<file path="src/rtl/xm_mem_pkg.sv">
// ============================================================================
// Module  : xm_mem_pkg
// Brief   : Shared types and constants for the XM memory bus controller.
// Revision: 1.0
// ============================================================================
`default_nettype none

package xm_mem_pkg;

    typedef enum logic [1:0] {
        IDLE = 2'd0,
        WAIT = 2'd1,
        DONE = 2'd2
    } xm_state_e;

    localparam logic [1:0] BE_WORD = 2'b11;
    localparam logic [1:0] BE_LO   = 2'b01;
    localparam logic [1:0] BE_HI   = 2'b10;

    localparam int unsigned WORD_DEFAULT    = 16;
    localparam int unsigned TIMEOUT_DEFAULT = 64;

endpackage

`default_nettype wire

</file>
<file path="src/rtl/xm_byte_lane.sv">
// ============================================================================
// Module  : xm_byte_lane
// Brief   : Byte-enable generation, store replication and load lane extraction.
// Revision: 1.0
// ============================================================================
`default_nettype none

module xm_byte_lane
    import xm_mem_pkg::*;
#(
    parameter int unsigned WORD = WORD_DEFAULT
) (
    input  logic            i_st_byte,
    input  logic            i_st_addr0,
    input  logic [WORD-1:0] i_st_wdata,
    output logic [1:0]      o_be,
    output logic [WORD-1:0] o_wdata,
    input  logic            i_ld_byte,
    input  logic            i_ld_addr0,
    input  logic [WORD-1:0] i_ld_rdata,
    output logic [WORD-1:0] o_rdata
);

    logic [7:0] w_ld_lane;

    always_comb begin
        if (!i_st_byte) begin
            o_be = BE_WORD;
        end else if (i_st_addr0) begin
            o_be = BE_HI;
        end else begin
            o_be = BE_LO;
        end
    end

    // Byte stores drive the same byte on both lanes; the enables pick the target.
    assign o_wdata   = i_st_byte ? {(WORD/8){i_st_wdata[7:0]}} : i_st_wdata;

    assign w_ld_lane = i_ld_addr0 ? i_ld_rdata[15:8] : i_ld_rdata[7:0];
    assign o_rdata   = i_ld_byte ? {{(WORD-8){1'b0}}, w_ld_lane} : i_ld_rdata;

endmodule

`default_nettype wire

</file>
<file path="src/rtl/xm_mem_bus_ctrl.sv">
// ============================================================================
// Module  : xm_mem_bus_ctrl
// Brief   : Single-outstanding req/ack memory access sequencer with byte steering.
//           Optional WAIT timeout abort enabled by macro XM_MEM_TIMEOUT_EN.
// Revision: 1.0
// ============================================================================
`default_nettype none

module xm_mem_bus_ctrl
    import xm_mem_pkg::*;
#(
    parameter int unsigned WORD    = WORD_DEFAULT,
    parameter int unsigned TIMEOUT = TIMEOUT_DEFAULT
) (
    input  logic            clk_i,
    input  logic            arst_i,
    input  logic            memEn_i,
    input  logic            memRW_i,
    input  logic            byteOp_i,
    input  logic [WORD-1:0] addr_i,
    input  logic [WORD-1:0] wrData_i,
    output logic            memBusy_o,
    output logic [WORD-1:0] rdData_o,
    output logic            memFault_o,
    output logic            busReq_o,
    output logic            busWe_o,
    output logic [WORD-1:0] busAddr_o,
    output logic [1:0]      busBe_o,
    output logic [WORD-1:0] busWData_o,
    input  logic            busAck_i,
    input  logic [WORD-1:0] busRData_i
);

    xm_state_e       r_state;
    xm_state_e       w_next;
    logic            w_busy;
    logic            w_accept;
    logic            w_ack;
    logic            w_tmo;

    logic            r_we;
    logic            r_byte;
    logic            r_addr0;
    logic [WORD-1:0] r_addr;
    logic [1:0]      r_be;
    logic [WORD-1:0] r_bwdata;
    logic [WORD-1:0] r_rdata;
    logic            r_fault;

    logic [1:0]      w_st_be;
    logic [WORD-1:0] w_st_wdata;
    logic [WORD-1:0] w_ld_data;

    assign w_accept = (r_state == IDLE) && memEn_i;
    assign w_ack    = (r_state == WAIT) && busAck_i;

    xm_byte_lane #(
        .WORD       (WORD)
    ) u_lane (
        .i_st_byte  (byteOp_i),
        .i_st_addr0 (addr_i[0]),
        .i_st_wdata (wrData_i),
        .o_be       (w_st_be),
        .o_wdata    (w_st_wdata),
        .i_ld_byte  (r_byte),
        .i_ld_addr0 (r_addr0),
        .i_ld_rdata (busRData_i),
        .o_rdata    (w_ld_data)
    );

`ifdef XM_MEM_TIMEOUT_EN
    localparam int unsigned c_CNT_W = $clog2(TIMEOUT) + 1;
    logic [c_CNT_W-1:0] r_cnt;

    always_ff @(posedge clk_i or negedge arst_i) begin
        if (!arst_i) begin
            r_cnt <= '0;
        end else if (w_accept) begin
            r_cnt <= '0;
        end else if (r_state == WAIT) begin
            r_cnt <= r_cnt + 1'b1;
        end
    end

    // An ack on the expiry edge completes normally.
    assign w_tmo = (r_state == WAIT) && !busAck_i && (r_cnt == c_CNT_W'(TIMEOUT - 1));
`else
    assign w_tmo = 1'b0;
`endif

    always_ff @(posedge clk_i or negedge arst_i) begin
        if (!arst_i) begin
            r_state <= IDLE;
        end else begin
            r_state <= w_next;
        end
    end

    always_comb begin
        w_next = r_state;
        w_busy = 1'b0;
        case (r_state)
            IDLE: begin
                w_busy = memEn_i;
                if (memEn_i) begin
                    w_next = WAIT;
                end
            end
            WAIT: begin
                w_busy = 1'b1;
                if (busAck_i || w_tmo) begin
                    w_next = DONE;
                end
            end
            DONE: begin
                w_next = IDLE;
            end
            default: begin
                w_next = IDLE;
            end
        endcase
    end

    always_ff @(posedge clk_i or negedge arst_i) begin
        if (!arst_i) begin
            r_we     <= 1'b0;
            r_byte   <= 1'b0;
            r_addr0  <= 1'b0;
            r_addr   <= '0;
            r_be     <= '0;
            r_bwdata <= '0;
        end else if (w_accept) begin
            r_we     <= memRW_i;
            r_byte   <= byteOp_i;
            r_addr0  <= addr_i[0];
            r_addr   <= {addr_i[WORD-1:1], 1'b0};
            r_be     <= w_st_be;
            r_bwdata <= w_st_wdata;
        end
    end

    always_ff @(posedge clk_i or negedge arst_i) begin
        if (!arst_i) begin
            r_rdata <= '0;
            r_fault <= 1'b0;
        end else begin
            r_fault <= w_tmo;
            if (w_tmo) begin
                r_rdata <= '1;
            end else if (w_ack && !r_we) begin
                r_rdata <= w_ld_data;
            end
        end
    end

    assign memBusy_o  = w_busy;
    assign rdData_o   = r_rdata;
    assign memFault_o = r_fault;
    assign busReq_o   = (r_state == WAIT);
    assign busWe_o    = r_we;
    assign busAddr_o  = r_addr;
    assign busBe_o    = r_be;
    assign busWData_o = r_bwdata;

endmodule

`default_nettype wire

</file>
<file path="config.mk">
export PLATFORM = ihp-sg13g2
export DESIGN_NAME = xm_mem_bus_ctrl
export DESIGN_NICKNAME = d
export VERILOG_FILES = /design/src/rtl/xm_mem_pkg.sv /design/src/rtl/xm_byte_lane.sv /design/src/rtl/xm_mem_bus_ctrl.sv
export SDC_FILE = /design/constraint.sdc
export NUM_CORES = 1
export LEC_CHECK = 0
export BUFFER_PORTS_ARGS = -buffer_cell sg13g2_buf_4
export CAP_MARGIN = 20
export CELL_PAD_IN_SITES_DETAIL_PLACEMENT = 0
export CELL_PAD_IN_SITES_GLOBAL_PLACEMENT = 1
export CORE_MARGIN = 24
export CORE_UTILIZATION = 34
export DETAILED_ROUTE_END_ITERATION = 6
export PLACE_DENSITY_LB_ADDON = 0.1
export RECOVER_POWER = 25
export SLEW_MARGIN = 0
export SYNTH_ARGS = -nofsm -noshare
export SYNTH_HDL_FRONTEND = slang
export SYNTH_HIERARCHICAL = 1
export SYNTH_SLANG_ARGS = --single-unit
export TNS_END_PERCENT = 20
</file>
<file path="constraint.sdc">
create_clock -name clk_i -period 1.36 [get_ports clk_i]
set_input_delay 0 -clock clk_i [delete_from_list [all_inputs] [get_ports clk_i]]
set_output_delay 0 -clock clk_i [all_outputs]
set_load 0.05 [all_outputs]
</file>
==> impl_metrics.yaml, run 1 <==
run_status:
  status: "finished clean"
timing:
  rsz0062_at_grt: "false"
  timing.slew.headroom: 0.898
  skew_ns: 0.00387
  setup_viol: 0
  hold_viol_final: 0
  worst_slew_pin_slew_ns: 0.257
  maxSlewViolCount: 0
  drv_fanout: 0
  period_needed_ns: 1.05
  fin_crit_sh: 0.769
  max_freq_mhz: 956
  tns_ns: 0
min_path:
  hold_path_class: "primary input to flop"
  holdCritStartpoint: "busRData_i[10]"
critical_path:
  path_class: "flop to flop"
  startpoint: "r_state[0]$_DFFE_PN0P_"
  slowest_delay_ns: 0.25
  worstSetupEndpointType: "flop"
  crit_path_cell_trace: "inv_1 -> nor4_2 -> buf_1 -> mux2_2"
  crit_arrival_ns: 1.17
  reg2reg_depth: 4
  worst-path-buf-inv: 2
  crit_path_start_kind: "flop"
  worstReg2RegStart: "r_state[0]$_DFFE_PN0P_"
  path_depth: 4
  cp_max_fo: 8
  worstPathRequired_ns: 1.48
  reg2reg_slack_ns: 0.31
  crit_end: "rdData_o[5]$_DFFE_PN0P_"
  worst_r2r_endpoint: "rdData_o[5]$_DFFE_PN0P_"
  crit_family: "buffers and inverters"
  slowest_stage: "buf_1"
pwr:
  powerDensity_mw_per_mm2: 920
  p_leak_uw: 0.434
  vdd_ir_drop_max_mv: 8.94
clock_tree:
  clk_pin_slew_worst_paths_ns: 0.05
  cts_made_buffers: 9
  cts_tree: "done"
  htree_levels: 3
  cts_resized: 0
  ctsLongestPathBuffers: 2
  cts-root-buf: "buf_4"
  clock_latency_ns: 0.23
  cts.sinks: 54
synth:
  synth.area.top_cells: "dfrbpq_1, mux2_1, mux2_2"
  ys_seq_area_frac: 0.616
  syn_avg_cell_area_sq_um: 26.7
  ys_seq_elements: 54
  synth_top_area_cell: "dfrbpq_1"
  syn_inst: 161
  synth_cell_type_count: 20
  syn_area_sq_mm: 0.00429
  synth_top_area_share: 0.616
  yosys_warnings: 4
global_route:
  grt_max_degree: 9
  grt_usage: 0.0543
  antenna_found_initial: 0
  gr-total-overflow: 0
  grt_pass1_vias: 1919
  grt_pass1_wl_mm: 14.9
place:
  hpwl_mm: 7.95
  port_buffers: 105
  routabilityCongestion: 0.562
floorplan:
  dieArea_sq_mm: 0.0257
  placementRows: 29
  core_area_sq_mm: 0.0123
  io_pins: 108
  die_w_um: 160
  initial_core_util: 0.349
  die_h_um: 160
  tap_cells: 0
final_layout:
  regArea_sq_mm: 0.00265
  final_util: 0.506
  n_antenna_cell: 0
  syn2layout_area_growth_pct: 45.3
  fill_cells: 676
  nets: 361
  final_layout_size_suffix_gt1_frac: 0.358
  multi_input_area_sq_mm: 0.00143
detailed_routing:
  ant_nets: 0
  num_vias: 1569
  drt-initial-drc-count: 33
  viasPerCell: 5.11
  drc: 0
  drtPass1Iterations: 4
  avgRoutedWirePerCell_um: 32.4
  routed_wl_mm: 9.96
flow_run:
  drv_cap: 0
==> registers in the layout, indices dropped and copies added, names as in the netlist <==
register,cells
busAddr_o,15
r_addr0,1
rdData_o,16
busWe_o,1
r_byte,1
busWData_o,16
busBe_o,2
r_state,2
==> cell type report <==
class / count / share of cell area
sequential: 54 / 0.424
timing repair buffer: 151 / 0.319
multi-input combinational: 86 / 0.229
clock buffer: 9 / 0.0209
inverter: 3 / 0.00291
tie: 2 / 0.00233
clock inverter: 2 / 0.00175
==> worst min-delay path by stage <==
stage / endpoint / slack [ns] / cells after the start
CTS: rdData_o[14]$_DFFE_PN0P_ / 0.01 / 3
global route: rdData_o[14]$_DFFE_PN0P_ / 0.003 / 3
floorplan: r_state[1]$_DFFE_PN0P_ / 0.09 / 1
finish: rdData_o[10]$_DFFE_PN0P_ / 0.02 / 3
global placement: r_state[1]$_DFFE_PN0P_ / 0.17 / 2
detailed placement: r_state[1]$_DFFE_PN0P_ / 0.17 / 2
==> repair_timing <==
item	CTS	global route
setup endpoints to repair	0	0
hold buffers	28	0
endpoints found under the hold margin	33	0
setup buffers	0	0
==> layout by cell type, fill, tap and decap left out, drive strengths merged <==
master       Yosys  routed
nor3             1       1
and2             1       1
nand2            2       2
mux2            69      69
nor2             2       2
a21oi            1       1
nor2b            8       8
inv              3       5
nand2b           1       1
dfrbpq          54      54
dlygate4sd3      0      28
tielo            1       2
nor4             1       1
buf             17     132
==> cell usage after synthesis (all sizes together) <==
master  instances
nor3            1
nand2b          1
nor2b           8
buf            17
mux2           69
nor4            1
tielo           1
dfrbpq         54
a21oi           1
and2            1
nand2           2
nor2            2
inv             3
==> where the power goes <==
group	internal [uW]	total, uW	switching [uW]
combinational	888	2120	1230
clock	249	584	335
sequential	2840	3030	186
total	3980	5740	1760
==> metal layers <==
metal,global-route usage,wire length (um),vias up
Metal4,0,18,0
Metal1,-,-,881
Metal5,0,0,-
Metal3,0.0878,4450,4
Metal2,0.135,5490,684
==> logic make-up (layout without fill, tap and decap cells) <==
| kind of cell | count (synthesis) | after routing | synth area share |
|---|---|---|---|
| DFF | 54 | 54 | 0.616 |
| buffers and inverters | 20 | 165 | 0.0490 |
| and+or+nand+nor | 16 | 16 | 0.0359 |
| muxes | 69 | 69 | 0.295 |
| other | 1 | 2 | 0.00169 |
| AOI/OAI and AO/OA | 1 | 1 | 0.00211 |
==> through the flow <==
stage	std cells	instance area, sq um	setup slack, ns	hold slack (ns)	power (uW)
final	307	6240	0.314	0.0244	5740
after floorplan	162	4300	0.272	0.0865	4420
after global routing	307	6240	0.234	0.00251	5990
after global placement	268	5780	0.340	0.168	5300
after CTS	307	6380	0.295	0.0114	5930
after detailed placement	268	5780	0.303	0.170	5300
==> worst reg2reg max path, delay by kind of cell (launching register included) <==
| kind | cells | stage delay [ns] |
|---|---|---|
| DFF | 1 | 0.19 |
| muxes | 1 | 0.23 |
| buffers and inverters | 2 | 0.32 |
| and+or+nand+nor | 1 | 0.19 |
(Power assumes the default switching activity.)
==> run 2, diff against run 1 <==
--- a/config.mk
+++ b/config.mk
@@ -5,6 +5,7 @@
 export SDC_FILE = /design/constraint.sdc
 export NUM_CORES = 1
 export LEC_CHECK = 0
+export ABC_AREA = 1
 export BUFFER_PORTS_ARGS = -buffer_cell sg13g2_buf_4
 export CAP_MARGIN = 20
 export CELL_PAD_IN_SITES_DETAIL_PLACEMENT = 0
==> constraint.sdc (replaced) <==
create_clock -name clk_i -period 1 [get_ports clk_i]
set_input_delay 0 -clock clk_i [delete_from_list [all_inputs] [get_ports clk_i]]
set_output_delay 0 -clock clk_i [all_outputs]
set_load 0.05 [all_outputs]
==> impl_metrics.yaml, run 2 <==
synth:
  synth_xor_area_frac: 0
  synth_top_area_cell: "dfrbpq_1"
  ys_seq_area_frac: 0.552
  yosys_warnings: 4
  synth_top_area_share: 0.552
  ys_seq_elements: 54
  synthMuxAreaShare: 0
  synth_cell_type_count: 19
  syn_area_sq_mm: 0.00479
  synth_ff_type: "dfrbpq_1"
  synth_compound_area_frac: 0.0171
  synth-simple-area-share: 0.341
  synth.area.top_cells: "dfrbpq_1, nand2_1, nand3_1"
  syn_inst: 307
  synthTopCellsByCount: "nand2_1, dfrbpq_1, nand3_1"
  syn_avg_cell_area_sq_um: 15.6
  synth_most_common_cell: "nand2_1"
  synth_comb_area_leader: "simple AND/OR/NAND/NOR gates"
floorplan:
  initial_core_util: 0.356
  die_w_um: 167
  core_area_sq_mm: 0.0134
  tap_cells: 0
  dieArea_sq_mm: 0.0278
  die_h_um: 167
  io_pins: 108
  placementRows: 30
timing:
  fin_hold_ws_ns: 0.00926
  hold_viol_final: 0
  fin_crit_sh: 0.892
  setup_viol: 0
  timing.slew.headroom: 0.906
  drv_fanout: 0
  period_needed_ns: 0.892
  maxSlewViolCount: 0
  worst_slew_pin_slew_ns: 0.235
  skew_ns: 0.00369
  max_freq_mhz: 1120
  tns_ns: 0
detailed_routing:
  drt-initial-drc-count: 93
  routed_wl_mm: 11.6
  drtPass1Iterations: 4
  avgRoutedWirePerCell_um: 24.8
  drc: 0
  viasPerCell: 4.98
  ant_nets: 0
  num_vias: 2326
critical_path:
  worst-path-buf-inv: 4
  crit_path_cell_trace: "inv_2 -> nor2_2 -> buf_1 -> inv_1 -> nand2_1 -> buf_4"
  worstSetupEndpointType: "output port"
  slowest_delay_ns: 0.20
  crit_path_start_kind: "flop"
  slowest_stage: "dfrbpq_2"
  crit_family: "buffers and inverters"
  worstPathRequired_ns: 1.00
  crit_arrival_ns: 0.89
  path_class: "flop to output port"
  cp_max_fo: 6
final_layout:
  final_common_cell: "nand2_1"
  final_layout_size_suffix_gt1_frac: 0.259
  syn2layout_area_growth_pct: 40.0
  fill_cells: 827
  layout_common_cells: "nand2_1, buf_4, buf_1"
  n_antenna_cell: 0
  regArea_sq_mm: 0.00265
  multi_input_area_sq_mm: 0.00172
  nets: 521
  final_util: 0.499
pwr:
  power.total_uw: 8700
  switching_share: 0.358
  p_leak_uw: 0.463
  vdd_ir_drop_max_mv: 17.3
  pwr-share-comb: 0.399
  switching_power_uw: 3120
  power.internal_uw: 5580
  seqPwrFrac: 0.509
  powerDensity_mw_per_mm2: 1300
  clkPwrFrac: 0.092
global_route:
  gr-total-overflow: 0
  grt_usage: 0.0581
  antenna_found_initial: 0
  grt_pass1_wl_mm: 18.0
  grt_max_degree: 9
  grt_pass1_vias: 2545
min_path:
  hold_path_class: "primary input to flop"
flow_run:
  drv_cap: 0
run_status:
  status: "finished clean"
clock_tree:
  cts_tree: "done"
  ctsLongestPathBuffers: 2
  clk_pin_slew_worst_paths_ns: 0.05
  clock_latency_ns: 0.24
  cts_made_buffers: 9
  cts.sinks: 54
  htree_levels: 3
  cts-root-buf: "buf_4"
place:
  port_buffers: 105
  routabilityCongestion: 0.534
  hpwl_mm: 9.39
-- run 2: changes by cell type in the layout (fill, tap and decap cells not counted), moves of 6 or more --
cell     before  now
mux2_1       62    0
nand2_2       1   16
buf_1        32   55
nand3_1       0   24
mux2_2        7    0
o21ai_1       0    9
nand2_1       1  152
inv_1         4   12
buf_4        96   90
-- run 2: routing by layer --
metal   vias to the layer above  GRT usage  routed length, um  share of wire
Metal3                        4     0.0925               5190           0.45
Metal4                        0          0                 16         0.0014
Metal1                     1297          -                  -              -
Metal5                        -          0                  0              0
Metal2                     1025      0.146               6370           0.55
-- run 2: repair_timing --
item                                   in CTS  in global routing
setup endpoints to repair                   0                  5
hold buffers                               28                  0
setup buffers                               0                  4
resized for setup                           0                  3
endpoints found under the hold margin      30                  0
-- run 2: worst min-delay path, stage by stage --
cell and delay (ns):
buf_4 0.06, nor2b_1 0.07, nand3_1 0.04, nand2_1 0.04
-- run 2: final cells by class --
class | instances | share of cell area
clock inverters | 2 | 0.00162
inverters | 12 | 0.0103
repair buffers | 173 | 0.315
tie cells | 2 | 0.00217
clock buffers | 9 | 0.0195
multi-input cells | 215 | 0.256
flip-flops and latches | 54 | 0.395
-- run 2: path summary, 6_finish.rpt --
| kind | slack, ns | startpoint | endpoint | cells after the start |
|---|---|---|---|---|
| max | 0.11 | r_state[0]$_DFFE_PN0P_ | memBusy_o | 6 |
| min | 0.009 | busRData_i[14] | rdData_o[14]$_DFFE_PN0P_ | 4 |
| max reg2reg | 0.11 | r_state[1]$_DFFE_PN0P_ | busAddr_o[9]$_DFFE_PN0P_ | 5 |
| min reg2reg | 0.28 | busAddr_o[6]$_DFFE_PN0P_ | busAddr_o[6]$_DFFE_PN0P_ | 2 |
| max in group asynchronous | 0.12 | arst_i | rdData_o[15]$_DFFE_PN0P_ | 4 |
| min in group asynchronous | 0.40 | arst_i | busBe_o[0]$_DFFE_PN0P_ | 2 |
-- run 2: per-stage QoR --
stage | cells | area (sq um) | setup slack [ns]
floorplan | 308 | 4800 | 0.114
global placement | 424 | 6260 | 0.152
detailed placement | 424 | 6260 | 0.119
CTS | 463 | 6860 | 0.0141
global route | 467 | 6700 | -0.000950
finish | 467 | 6700 | 0.108
-- run 2: cells by family after synthesis --
family          count (synthesis)
simple gates                  206
flops                          54
buf+inv                        37
compound gates                  9
other cells                     1
-- run 2: power groups by stage --
| stage | clock [uW] | sequential [uW] | combinational, uW |
|---|---|---|---|
| floorplan | 0 | 5780 | 993 |
| global placement | 0 | 4500 | 3710 |
| detailed placement | 0 | 4500 | 3730 |
| CTS | 833 | 4470 | 3800 |
| global route | 912 | 4510 | 3790 |
| finish | 799 | 4430 | 3470 |
==> run 3, diff against run 2 <==
--- a/config.mk
+++ b/config.mk
@@ -11,9 +11,9 @@
 export CELL_PAD_IN_SITES_DETAIL_PLACEMENT = 0
 export CELL_PAD_IN_SITES_GLOBAL_PLACEMENT = 1
 export CORE_MARGIN = 24
-export CORE_UTILIZATION = 34
+export CORE_UTILIZATION = 38
 export DETAILED_ROUTE_END_ITERATION = 6
-export PLACE_DENSITY_LB_ADDON = 0.1
+export PLACE_DENSITY = 0.81
 export RECOVER_POWER = 25
 export SLEW_MARGIN = 0
 export SYNTH_ARGS = -nofsm -noshare
==> impl_metrics.yaml, run 3 (synthesized netlist as in run 2, its figures left out) <==
run_status:
  status: "finished clean"
floorplan:
  initial_core_util: 0.391
  placementRows: 29
  io_pins: 108
  die_h_um: 160
  dieArea_sq_mm: 0.0257
  die_w_um: 160
  core_area_sq_mm: 0.0123
  tap_cells: 0
timing:
  period_needed_ns: 0.908
  maxSlewViolCount: 0
  drv_fanout: 0
  fin_crit_sh: 0.908
  hold_viol_final: 0
  worst_slew_pin_slew_ns: 0.246
  skew_ns: 0.00557
  setup_viol: 0
  timing.slew.headroom: 0.902
  max_freq_mhz: 1100
  rsz0062_at_grt: "false"
  tns_ns: 0
pwr:
  vdd_ir_drop_max_mv: 10.6
  switching_share: 0.359
  switching_power_uw: 3130
  pwr-share-comb: 0.398
  p_leak_uw: 0.393
  powerDensity_mw_per_mm2: 1300
  clkPwrFrac: 0.091
  power.internal_uw: 5580
  power.total_uw: 8710
  seqPwrFrac: 0.512
final_layout:
  final_layout_size_suffix_gt1_frac: 0.256
  syn2layout_area_growth_pct: 40.0
  n_antenna_cell: 0
  final_util: 0.547
  final_common_cell: "nand2_1"
  layout_common_cells: "nand2_1, buf_4, buf_1"
  design_area_sq_mm: 0.00670
  nets: 522
min_path:
  hold-path-endpoint: "rdData_o[12]$_DFFE_PN0P_"
  holdCritStartpoint: "busRData_i[12]"
  hold_path_class: "primary input to flop"
  worstHoldPathCells: 4
clock_tree:
  cts.sinks: 54
  clk_pin_slew_worst_paths_ns: 0.05
  cts-root-buf: "buf_4"
  cts_tree: "done"
  ctsLongestPathBuffers: 2
  cts_made_buffers: 9
  clock_latency_ns: 0.23
  htree_levels: 3
global_route:
  gr-total-overflow: 0
  grt_pass1_wl_mm: 17.6
  grt_pass1_vias: 2545
  antenna_found_initial: 0
  grt_usage: 0.0621
  grt_max_degree: 9
critical_path:
  reg2reg_depth: 6
  crit_family: "buffers and inverters"
  path_depth: 6
  worst-path-buf-inv: 3
  cp_max_fo: 8
  slowest_delay_ns: 0.20
  worstReg2RegStart: "r_state[1]$_DFFE_PN0P_"
  crit_arrival_ns: 1.02
  crit_top_cell: "buf_2"
  worstPathRequired_ns: 1.11
  path_class: "flop to flop"
  worst_r2r_endpoint: "busWData_o[1]$_DFFE_PN0P_"
  worstSetupEndpointType: "flop"
  slowest_stage: "dfrbpq_1"
  reg2reg_slack_ns: 0.09
  crit_path_cell_trace: "nor3_2 -> buf_2 -> buf_2 -> buf_2 -> nand2_1 -> nand2_1"
  crit_path_start_kind: "flop"
detailed_routing:
  drtPass1Iterations: 4
  drc: 0
  routed_wl_mm: 11.6
  viasPerCell: 4.99
  num_vias: 2334
  drt-initial-drc-count: 91
  ant_nets: 0
  avgRoutedWirePerCell_um: 24.8
place:
  hpwl_mm: 9.41
  placed_area_sq_mm: 0.00627
  port_buffers: 105
  routabilityCongestion: 0.569
flow_run:
  drv_cap: 0
-- run 3: per-stage QoR --
step | cells | hold WS [ns] | setup slack (ns)
floorplan | 308 | 0.0819 | 0.114
global placement | 425 | 0.165 | 0.171
detailed placement | 426 | 0.164 | 0.0239
CTS | 466 | 0.000202 | 0.00689
global route | 468 | 0.00128 | 0.00303
finish | 468 | 0.00881 | 0.0918
-- run 3: repair_timing --
action,CTS,global route
resized for setup,0,3
hold buffers,27,1
pin swaps,1,0
setup endpoints to repair,1,18
endpoints found under the hold margin,30,1
setup buffers,2,1
-- run 3: area by class of cell --
class | instances | area [sq um]
Clock inverter | 2 | 10.9
Sequential cell | 54 | 2650
Multi-Input combinational cell | 215 | 1720
Tie cell | 2 | 14.5
Clock buffer | 9 | 131
Fill cell | 712 | 5560
Timing Repair Buffer | 174 | 2110
Inverter | 12 | 68.9
-- run 3: worst register-to-register path, stage by stage, from the launching register on --
cell and delay [ns]:
dfrbpq_1 0.20, nor3_2 0.11, buf_2 0.14, buf_2 0.10
buf_2 0.13, nand2_1 0.07, nand2_1 0.05
-- run 3: layer usage --
metal,up-vias,wire (um),track usage
Metal4,0,114,0
Metal2,1013,6080,0.150
Metal1,1297,-,-
Metal5,-,0,0
Metal3,24,5410,0.103
-- run 3: how the worst max path moves through the flow --
stage | startpoint | to
2_1_floorplan | busWe_o$_DFFE_PN0P_ | rdData_o[10]$_DFFE_PN0P_
3_3_place_gp | r_state[1]$_DFFE_PN0P_ | busAddr_o[10]$_DFFE_PN0P_
3_5_place_dp | r_state[0]$_DFFE_PN0P_ | busWData_o[1]$_DFFE_PN0P_
4_1_cts | r_state[0]$_DFFE_PN0P_ | busWData_o[15]$_DFFE_PN0P_
5_1_grt | r_state[0]$_DFFE_PN0P_ | rdData_o[6]$_DFFE_PN0P_
6_report | r_state[1]$_DFFE_PN0P_ | busWData_o[1]$_DFFE_PN0P_
-- run 3: power by group through the flow --
stage | Clock [uW] | Sequential [uW] | Combinational, uW
final | 789 | 4450 | 3460
after global routing | 893 | 4530 | 3740
after CTS | 816 | 4490 | 3780
after detailed placement | 0 | 4520 | 3700
after global placement | 0 | 4510 | 3650
after floorplan | 0 | 5780 | 993
